### config.mk
export PLATFORM = ihp-sg13g2
export DESIGN_NAME = store_drain_unit
export DESIGN_NICKNAME = d
export VERILOG_FILES = /design/src/rtl/store_drain_unit.sv
export SDC_FILE = /design/constraint.sdc
export NUM_CORES = 1
export LEC_CHECK = 0
export BUFFER_PORTS_ARGS = -buffer_cell sg13g2_buf_2
export CAP_MARGIN = 20
export CORE_MARGIN = 18
export CORE_UTILIZATION = 35
export CTS_BUF_LIST = sg13g2_buf_2 sg13g2_buf_4 sg13g2_buf_8
export DETAILED_ROUTE_END_ITERATION = 16
export GPL_TIMING_DRIVEN = 1
export PLACE_DENSITY = 0.64
export SYNTH_ARGS = -nofsm -noshare
export SYNTH_HDL_FRONTEND = slang
export SYNTH_SLANG_ARGS = --single-unit
### constraint.sdc
create_clock -name clk -period 2.2 [get_ports clk]
set_input_delay 0.22 -clock clk [delete_from_list [all_inputs] [get_ports clk]]
set_output_delay 0.22 -clock clk [all_outputs]
set_load 0.01 [all_outputs]
### src/rtl/store_drain_unit.sv
// rtl/store_drain_unit.sv - store/fence request buffer draining lane-aligned writes to memory
module store_drain_unit #(
  parameter int XLEN  = 64,
  parameter int DEPTH = 4
) (
  input  logic                       clk,
  input  logic                       rst,
  input  logic                       st_valid,
  output logic                       st_ready,
  input  logic [XLEN-1:0]            st_addr,
  input  logic [XLEN-1:0]            st_data,
  input  logic                       st_we,
  input  logic [1:0]                 st_size,
  input  logic [7:0]                 fence_sig,
  input  logic [3:0]                 fence_mode,
  output logic                       mem_req,
  input  logic                       mem_gnt,
  output logic [XLEN-1:0]            mem_addr,
  output logic [XLEN-1:0]            mem_wdata,
  output logic [7:0]                 mem_wstrb,
  output logic                       fence_done,
  output logic [3:0]                 fence_mode_q,
  output logic                       misalign_err,
  output logic [$clog2(DEPTH+1)-1:0] buf_count
);
  localparam int AW = $clog2(DEPTH);
  localparam int CW = $clog2(DEPTH+1);

  typedef enum logic [1:0] {RUN, DRAIN, DONE} state_t;

  state_t          state_q;
  logic [AW-1:0]   wr_ptr_q, rd_ptr_q;
  logic [CW-1:0]   count_q;
  logic            fence_done_q, misalign_err_q;
  logic [3:0]      fence_mode_r_q;
  logic [XLEN-1:0] addr_mem [DEPTH];
  logic [XLEN-1:0] data_mem [DEPTH];
  logic [7:0]      strb_mem [DEPTH];

  logic            misaligned, accept, push, pop;
  logic [7:0]      lane_strb;
  logic [XLEN-1:0] lane_data;

  always_comb begin
    misaligned = 1'b0;
    lane_strb  = 8'h00;
    case (st_size)
      2'd0: begin misaligned = 1'b0;            lane_strb = 8'h01 << st_addr[2:0]; end
      2'd1: begin misaligned = st_addr[0];      lane_strb = 8'h03 << st_addr[2:0]; end
      2'd2: begin misaligned = |st_addr[1:0];   lane_strb = 8'h0F << st_addr[2:0]; end
      default: begin misaligned = |st_addr[2:0]; lane_strb = 8'hFF; end
    endcase
  end

  assign lane_data = st_data << {st_addr[2:0], 3'b000};
  assign st_ready  = (state_q == RUN) && (count_q != CW'(DEPTH));
  assign accept    = st_valid & st_ready;
  assign push      = accept & st_we & ~misaligned;
  assign mem_req   = (count_q != '0);
  assign pop       = mem_req & mem_gnt;

  // Head is forced to zero while empty so the bus never shows stale entries.
  assign mem_addr  = mem_req ? addr_mem[rd_ptr_q] : '0;
  assign mem_wdata = mem_req ? data_mem[rd_ptr_q] : '0;
  assign mem_wstrb = mem_req ? strb_mem[rd_ptr_q] : '0;

  assign fence_done   = fence_done_q;
  assign misalign_err = misalign_err_q;
  assign fence_mode_q = fence_mode_r_q;
  assign buf_count    = count_q;

  always_ff @(posedge clk) begin
    if (push) begin
      addr_mem[wr_ptr_q] <= {st_addr[XLEN-1:3], 3'b000};
      data_mem[wr_ptr_q] <= lane_data;
      strb_mem[wr_ptr_q] <= lane_strb;
    end
  end

  always_ff @(posedge clk) begin
    if (rst) begin
      state_q        <= RUN;
      wr_ptr_q       <= '0;
      rd_ptr_q       <= '0;
      count_q        <= '0;
      fence_done_q   <= 1'b0;
      misalign_err_q <= 1'b0;
      fence_mode_r_q <= 4'h0;
    end else begin
      fence_done_q   <= 1'b0;
      misalign_err_q <= accept & st_we & misaligned;
      if (push) wr_ptr_q <= wr_ptr_q + AW'(1);
      if (pop)  rd_ptr_q <= rd_ptr_q + AW'(1);
      if (push && !pop)      count_q <= count_q + CW'(1);
      else if (pop && !push) count_q <= count_q - CW'(1);
      case (state_q)
        RUN: begin
          if (accept && (fence_sig != 8'h00)) begin
            state_q        <= DRAIN;
            fence_mode_r_q <= fence_mode;
          end
        end
        DRAIN: begin
          if (count_q == '0) begin
            state_q      <= DONE;
            fence_done_q <= 1'b1;
          end
        end
        default: state_q <= RUN;
      endcase
    end
  end
endmodule
Yosys cells after proc, flatten, opt, wreduce, memory -nomap -nowiden
Memory sizes are Yosys's and may differ from the RTL's. A register that Yosys moved wholly into a read port is not among the register bits. Cells that the tools add are included.

Flip-flop bits (word level): 15. Logic and storage cells: 67. Memories: 3. Bits in read-only memories: 0. Bits in latches: 0. Memory bits (writable): 532. Output and inout bits: 147.

Memory list: data_mem (words 4, bits a word 64, rd ports 1, clocked after memory_dff 1, wr ports 1, RTL line 37) `logic [XLEN-1:0] data_mem [DEPTH];`; addr_mem (words 4, bits a word 61, rd ports 1, clocked after memory_dff 1, wr ports 1, RTL line 36) `logic [XLEN-1:0] addr_mem [DEPTH];`; strb_mem (words 4, bits a word 8, rd ports 1, clocked after memory_dff 1, wr ports 1, RTL line 38) `logic [7:0] strb_mem [DEPTH];`.

Add/subtract/negate cells: 4. Divide/modulo/power cells: 0. Multipliers: 0. Shift-type cells: 4. Eq/ne operators: 6. Bitwise logic cells: 7. Mux-type cells: 19. Reductions and logical operators: 17. Magnitude comparators: 0.

Operators with widths (number): 64-bit two-way mux (2); 64-bit by 6-bit left shift with 64-bit output (1); 8-bit case mux with 3 select lines (1); 2-bit two-way mux (8); 8-bit two-way mux (1); 8-bit nonzero test (1); 1-bit by 3-bit left shift with 8-bit output, first input constant (1); 2-bit by 3-bit left shift with 8-bit output, first input constant (1); 4-bit by 3-bit left shift with 8-bit output, first input constant (1); 3-bit two-way mux (2); 1-bit bitwise AND (5); 2-bit by 1-bit adder with 2-bit output, second input constant (2); 2-bit by 1-bit == test with 1-bit output, second input constant (2); 1-bit logical AND (4); 2-bit zero test (2); 2-bit case mux with 2 select lines (1); 2-bit AND reduction (2); 2-bit OR reduction (2); 3-bit by 1-bit adder with 3-bit output, second input constant (1); 3-bit zero test (1); 1-bit two-way mux (3); 3-bit inequality test, second input constant (1); 1-bit case mux with 3 select lines (1); 3-bit nonzero test (1); other kinds (8) (10).

Depth between registers and ports, before layout
Gate-level depths: netlist of run 1.

Depth in word-level cells: 9. Gate-level depth with buffers: 12. Gate-level depth less buffers: 5.

Worst setup path after synthesis of run 1
Ideal clock, no wire load.

Path type: input to register. From: input port st_size[0]. To: memory data_mem[0][29]. Slack: 762 ps. Required time: 2078 ps. Data arrival time: 1315 ps. Stages on the path: 12. Setup time: 122 ps. Cells stage by stage: buf_8 a21o_1 buf_2 o21ai_1 buf_2 nand3_1 buf_4 nor3_2 buf_8 buf_8 buf_16 mux2_1.

Word-level cells in the longest chain between the ends: 6.

RTL lines: from (decl) (RTL line 13) `input logic [1:0] st_size,`; 2-bit == test, or another cell as far along (RTL line 47) `case (st_size)`; 1-bit case mux with 3 select lines * (RTL line 47); 1-bit inverter * (RTL line 58) `assign push = accept & st_we & ~misaligned;`; 1-bit bitwise AND * (RTL line 58); 1-bit two-way mux * (RTL line 73) `if (push) begin`; 1-bit two-way mux (not written as such) * (RTL line 75) `data_mem[wr_ptr_q] <= lane_data;`; to (decl) (RTL line 37).

Mark *: on every way between the ends. The rest lies on a longest branch, timed or not.

==> metrics.yaml, run 1 <==
status: "finished, violations left"
violations: "fanout limit"
slew_viol_final: 0
cp_num_cells: 5
syn_area_um2: 49400
setup_viol: 0
fin_crit_ps: 2000
drt_iter0_markers: 648
start_kind: "register"
synth_compound_gate_area_share: 0.0153
leakage_nw: 5500
drt-total-wl_um: 101000
path_cells: "buf_2 -> buf_1 -> mux4_1 -> and2_1 -> buf_2"
routabilityCongestion: 0.548
critical-path-slowest-cell: "dfrbpq_1"
final_cells: 2899
critPathMaxStageDelay_ps: 340
worstReg2RegEnd: "data_mem[3][33]$_DFFE_PP_"
die_w_um: 412
wl_metal4_um: 1830
synth_top_cell_by_area: "dfrbpq_1"
routedLengthmetal2_um: 55000
critPathMaxFanout: 8
ios: 294
hold_buffers: 16
htree_levels: 4
worst-setup-path-type: "reg -> out"
antenna_found_initial: 2
syn_inst: 1872
fin_crit_sh: 0.911
yosysUniqueCellTypes: 33
postCtsSetupRepairBufs: 0
end_kind: "output port"
critPathBufInv: 3
dp_cells: 2757
cts-resized-gates: 0
grtUsageTotal: 0.0762
wl_per_cell_um: 34.8
io_buffers: 290
coreArea_um2: 140000
num_rows: 99
cts_sinks: 549
initial_utilization: 0.352
worstPathArrival_ps: 1780
relSlewSlack: 0.810
fanout_violations: 1
synth_simple_gate_area_frac: 0.0510
crit_top_cell: "buf_2"
grt_overflow: 0
num_vias: 16900
grt_pass1_wl_um: 149000
power.density_nw_per_um2: 412
hp-class: "in -> reg"
ys_warn_count: 1
clk_latency_ps: 380
fmax_mhz: 499
grt_pass1_vias: 18600
antenna_left: 0
cts.reportedPaths.clkPinSlew_ps: 40
setup_tns_ps: 0
critical-path-top-delay-family: "buffers and inverters"
syn_to_final_growth_pct: 17.8
worst_ir_drop_vdd_mv: 6.98
final_common_cell: "mux2_1"
drv_cap: 0
dieArea_um2: 170000
post-dp-hpwl_um: 80300
synth_comb_area_leader: "multiplexers"
via_per_inst: 5.84
final_cell_mix: "mux2_1, dfrbpq_1, tiehi, buf_2, buf_1"
yosysTopAreaCellShare: 0.544
firstDrtPassIters: 5
synthXorXnorAreaFrac: 0.00118
r2r-start: "buf_count[2]$_SDFFE_PP0P_"
muxShareOfSynthArea: 0.329
grt_max_degree: 17
postSynthAreaPerCell_um2: 26.4
cts-buffers-inserted: 87
finClkSkew_ps: 16.5
nets: 3031
cts_root_buf: "buf_8"
synth-seq-area-share: 0.544
drc: 0
required_ps: 1980
synth_seq_cells: 549
finalHoldViolations: 0
grt_setup_unrepaired: "false"
endpoint: "mem_wdata[32]"
taps: 0
chipHeight_um: 412
synthTopCellsByArea: "dfrbpq_1, mux2_1, mux4_1"
worst_pin_slew_ps: 477
ff2ff_path_depth: 8
drive_above_1_share: 0.158
cts_buffer_depth: 3
cts_tree: "done"
wl_metal3_um: 44100
r2r_slack_ps: 510
[registers in the layout (all words and copies together) (netlist names), named ones only]
signal,count
data_mem,256
fence_mode_q,4
wr_ptr_q,2
fence_done,1
rd_ptr_q,2
strb_mem,32
buf_count,3
state_q,2
misalign_err,1
addr_mem,244
[synth_stat cells]
cell / number
nand2b_1: 16
buf_8: 7
inv_1: 10
a21oi_1: 21
nand3_1: 7
mux2_1: 601
buf_1: 102
and4_1: 1
nand3b_1: 3
nor3_2: 2
a221oi_1: 2
xnor2_1: 2
o21ai_1: 47
a22oi_1: 2
tiehi: 1
nand4_1: 1
nor2b_1: 4
a21o_1: 7
buf_4: 35
mux4_1: 141
and2_1: 160
nor3_1: 5
buf_2: 27
nand2_1: 56
or2_1: 2
nor2_1: 26
buf_16: 26
nor4_1: 4
xor2_1: 2
or3_1: 1
tielo: 1
and3_2: 1
dfrbpq_1: 549
[through the flow]
step                hold slack, ps  power (mW)  instance area (um^2)  setup WS (ps)   util
detailed placement             290        18.2                 55200            299  0.393
global placement               276        18.1                 55200            335  0.393
global route                 0.308        24.8                 58200           2.91  0.414
CTS                          0.333        24.1                 57900           71.0  0.412
floorplan                      262        17.3                 53400            762      -
finish                        64.3        24.0                 58200            197  0.414
[final cells by class]
cell class,instances,area [um^2]
timing repair buffer,570,5280
sequential,549,26900
inverter,10,54.4
antenna,1,5.44
clock buffer,99,2340
multi-input combinational,1114,19600
tie,552,4010
clock inverter,4,23.6
fill,8197,82300
[report_power, final]
part           total (mW)  switching, mW  internal (mW)
Sequential           15.4          0.396           15.0
Combinational        2.65           1.10           1.55
Clock                5.92           2.61           3.31
[routing by layer]
| layer | part of all wire | global-route usage | vias to the layer above |
|---|---|---|---|
| Metal1 | - | - | 8805 |
| Metal4 | 0.018 | 0.00143 | 2 |
| Metal2 | 0.55 | 0.187 | 7881 |
| Metal3 | 0.44 | 0.122 | 232 |
| Metal5 | 0.0000099 | 0 | - |
[cell families (layout without fill, tap and decap cells)]
| kind of cell | Yosys count | after routing |
|---|---|---|
| mux | 742 | 742 |
| flops | 549 | 549 |
| simple gates | 289 | 289 |
| buf+inv | 207 | 683 |
| compound gates | 79 | 79 |
| xor+xnor | 4 | 4 |
| other cells | 2 | 553 |
[worst min-delay path by stage]
stage / start / cells past startpoint / slack [ps] / to
2_1_floorplan: state_q[1]$_SDFFE_PP0P_ / 1 / 260 / fence_done$_SDFF_PP0_
3_3_place_gp: state_q[1]$_SDFFE_PP0P_ / 1 / 280 / state_q[1]$_SDFFE_PP0P_
3_5_place_dp: state_q[1]$_SDFFE_PP0P_ / 1 / 290 / fence_done$_SDFF_PP0_
4_1_cts: st_addr[56] / 2 / 0.3 / addr_mem[0][53]$_DFFE_PP_
5_1_grt: st_addr[32] / 2 / 0.3 / addr_mem[2][29]$_DFFE_PP_
6_report: st_addr[50] / 2 / 60 / addr_mem[1][47]$_DFFE_PP_
(Power assumes the default switching activity.)
==> run 2: changes to the inputs <==
--- a/config.mk
+++ b/config.mk
@@ -7,12 +7,14 @@
 export LEC_CHECK = 0
 export BUFFER_PORTS_ARGS = -buffer_cell sg13g2_buf_2
 export CAP_MARGIN = 20
+export CELL_PAD_IN_SITES_DETAIL_PLACEMENT = 0
+export CELL_PAD_IN_SITES_GLOBAL_PLACEMENT = 1
 export CORE_MARGIN = 18
 export CORE_UTILIZATION = 35
 export CTS_BUF_LIST = sg13g2_buf_2 sg13g2_buf_4 sg13g2_buf_8
 export DETAILED_ROUTE_END_ITERATION = 16
 export GPL_TIMING_DRIVEN = 1
-export PLACE_DENSITY = 0.64
+export PLACE_DENSITY = 0.71
 export SYNTH_ARGS = -nofsm -noshare
 export SYNTH_HDL_FRONTEND = slang
 export SYNTH_SLANG_ARGS = --single-unit
==> metrics.yaml, run 2 (synthesis gave the netlist of run 1 again) <==
status: "finished, violations left"
violations: "fanout limit"
taps: 0  # unchanged
cts.reportedPaths.clkPinSlew_ps: 40  # about the same
dieArea_um2: 170000  # unchanged
min_delay_path_depth: 3  # +1
num_vias: 16800  # -0.74%
largest_reg_flops: 256  # unchanged
coreArea_um2: 140000  # unchanged
setup_viol: 0  # unchanged
wl_per_cell_um: 35.4  # +1.6%
ff2ff_path_depth: 8  # unchanged
grt_setup_unrepaired: "false"
final_common_cell: "mux2_1"
initial_utilization: 0.352  # unchanged
relSlewSlack: 0.828  # +0.0185
drive_above_1_share: 0.161  # +0.00292
r2r_slack_ps: 430  # -80 ps
drv_cap: 0  # unchanged
worstReg2RegEnd: "addr_mem[0][31]$_DFFE_PP_"
io_buffers: 290  # unchanged
grt_overflow: 0  # unchanged
grt_pass1_wl_um: 151000  # +1.7%
whs_endpoint: "data_mem[2][4]$_DFFE_PP_"
fin_crit_sh: 0.844  # -0.0669
required_ps: 1980  # about the same
drt-total-wl_um: 103000  # +2.4%
via_per_inst: 5.75  # -1.5%
final_cell_mix: "mux2_1, tiehi, dfrbpq_1, buf_2, and2_1"
antenna_left: 0  # unchanged
cts_sinks: 549  # unchanged
slew_viol_final: 0  # unchanged
htree_levels: 4  # unchanged
start_kind: "register"
num_rows: 99  # unchanged
diodes: 0  # -1
cts_root_buf: "buf_8"
fanout_violations: 1  # unchanged
antenna_found_initial: 0  # -2
grt_pass1_vias: 18700  # +0.28%
grtUsageTotal: 0.0780  # +0.00180
cts_tree: "done"
nets: 3055  # +0.79%
end_kind: "output port"
r2r-start: "state_q[1]$_SDFFE_PP0P_"
chipHeight_um: 412  # unchanged
worst-setup-path-type: "reg -> out"
worst_pin_slew_ps: 430  # -46.5 ps
die_w_um: 412  # unchanged
hp-start: "st_data[4]"
worstPathArrival_ps: 1640  # -140 ps
drc: 0  # unchanged
post-dp-hpwl_um: 82000  # +2.1%
ios: 294  # unchanged
drt_iter0_markers: 776  # +20%
largestRegisters: "data_mem x256, addr_mem x244, strb_mem x32"
hp-class: "in -> reg"
worst_ir_drop_vdd_mv: 7.31  # +4.8%
routabilityCongestion: 0.525  # -4.1%
grt_max_degree: 17  # unchanged
fin_crit_ps: 1860  # -147 ps
setup_tns_ps: 0  # unchanged
leakage_nw: 5470  # -0.56%
cts_buffer_depth: 3  # unchanged
top_register: "data_mem"
critPathMaxFanout: 6  # -2
firstDrtPassIters: 5  # unchanged
fmax_mhz: 539  # +7.9%
postCtsSetupRepairBufs: 0  # unchanged
clk_latency_ps: 390  # about the same
finClkSkew_ps: 29.1  # +12.7 ps
power.density_nw_per_um2: 409  # -0.95%
finalHoldViolations: 0  # unchanged
holdWs_ps: 225  # +161 ps
syn_to_final_growth_pct: 19.0
cts-buffers-inserted: 87  # unchanged
-- run 2: cell count changes in the layout (fill, tap and decap cells not counted), sizes merged --
cell,previous run,this run
inv,14,13
buf,631,623
dlygate4sd3,38,69
antennanp,1,0
-- run 2: worst max-delay path, stage by stage, from the launching register on --
cell,delay [ps]
dfrbpq_2,270
buf_8,140
buf_2,150
buf_1,230
mux4_1,300
and2_1,80
buf_2,80
-- run 2: repair_timing --
| action | CTS | global route |
|---|---|---|
| resized for setup | 0 | 5 |
| hold buffers | 38 | 31 |
| endpoints found under the hold margin | 107 | 103 |
| setup endpoints to repair | 0 | 11 |
-- run 2: layout make-up --
class                      count  area, um^2
multi-input combinational   1114       19600
clock buffer                  98        2310
sequential                   549       26900
clock inverter                 3        23.6
inverter                      10        54.4
fill                        8231       81700
tie                          552        4010
timing repair buffer         594        5880
-- run 2: metrics by stage --
| step | std cells | power [mW] | worst slack, ps | instance area (um^2) | utilization |
|---|---|---|---|---|---|
| finish | 2920 | 24.0 | 344 | 58800 | 0.419 |
| global route | 2920 | 24.8 | 19.1 | 58800 | 0.419 |
| CTS | 2889 | 24.1 | 120 | 58300 | 0.415 |
| detailed placement | 2750 | 18.2 | 104 | 55300 | 0.394 |
| global placement | 2750 | 18.1 | 182 | 55300 | 0.394 |
| floorplan | 2422 | 17.3 | 762 | 53400 | - |
-- run 2: power by group --
| part | switching, mW | internal (mW) |
|---|---|---|
| clock network | 2.61 | 3.28 |
| registers | 0.408 | 15.0 |
| logic | 1.08 | 1.59 |
-- run 2: how the worst max path moves through the flow --
stage,slack (ps),from,endpoint,cells after the start
6_report,340,register,mem_addr[18],6
5_1_grt,20,buf_count[0]$_SDFFE_PP0P_,mem_wdata[21],6
4_1_cts,120,register,mem_addr[18],6
3_5_place_dp,100,st_addr[0],addr_mem[0][31]$_DFFE_PP_,10
3_3_place_gp,180,st_addr[0],addr_mem[0][37]$_DFFE_PP_,10
2_1_floorplan,760,st_size[0],data_mem[0][29]$_DFFE_PP_,12
-- run 2: routing by layer --
metal	GRT usage	wire, um
Metal2	0.191	56400
Metal3	0.127	45600
Metal4	0.0000246	1200
Metal5	0	0
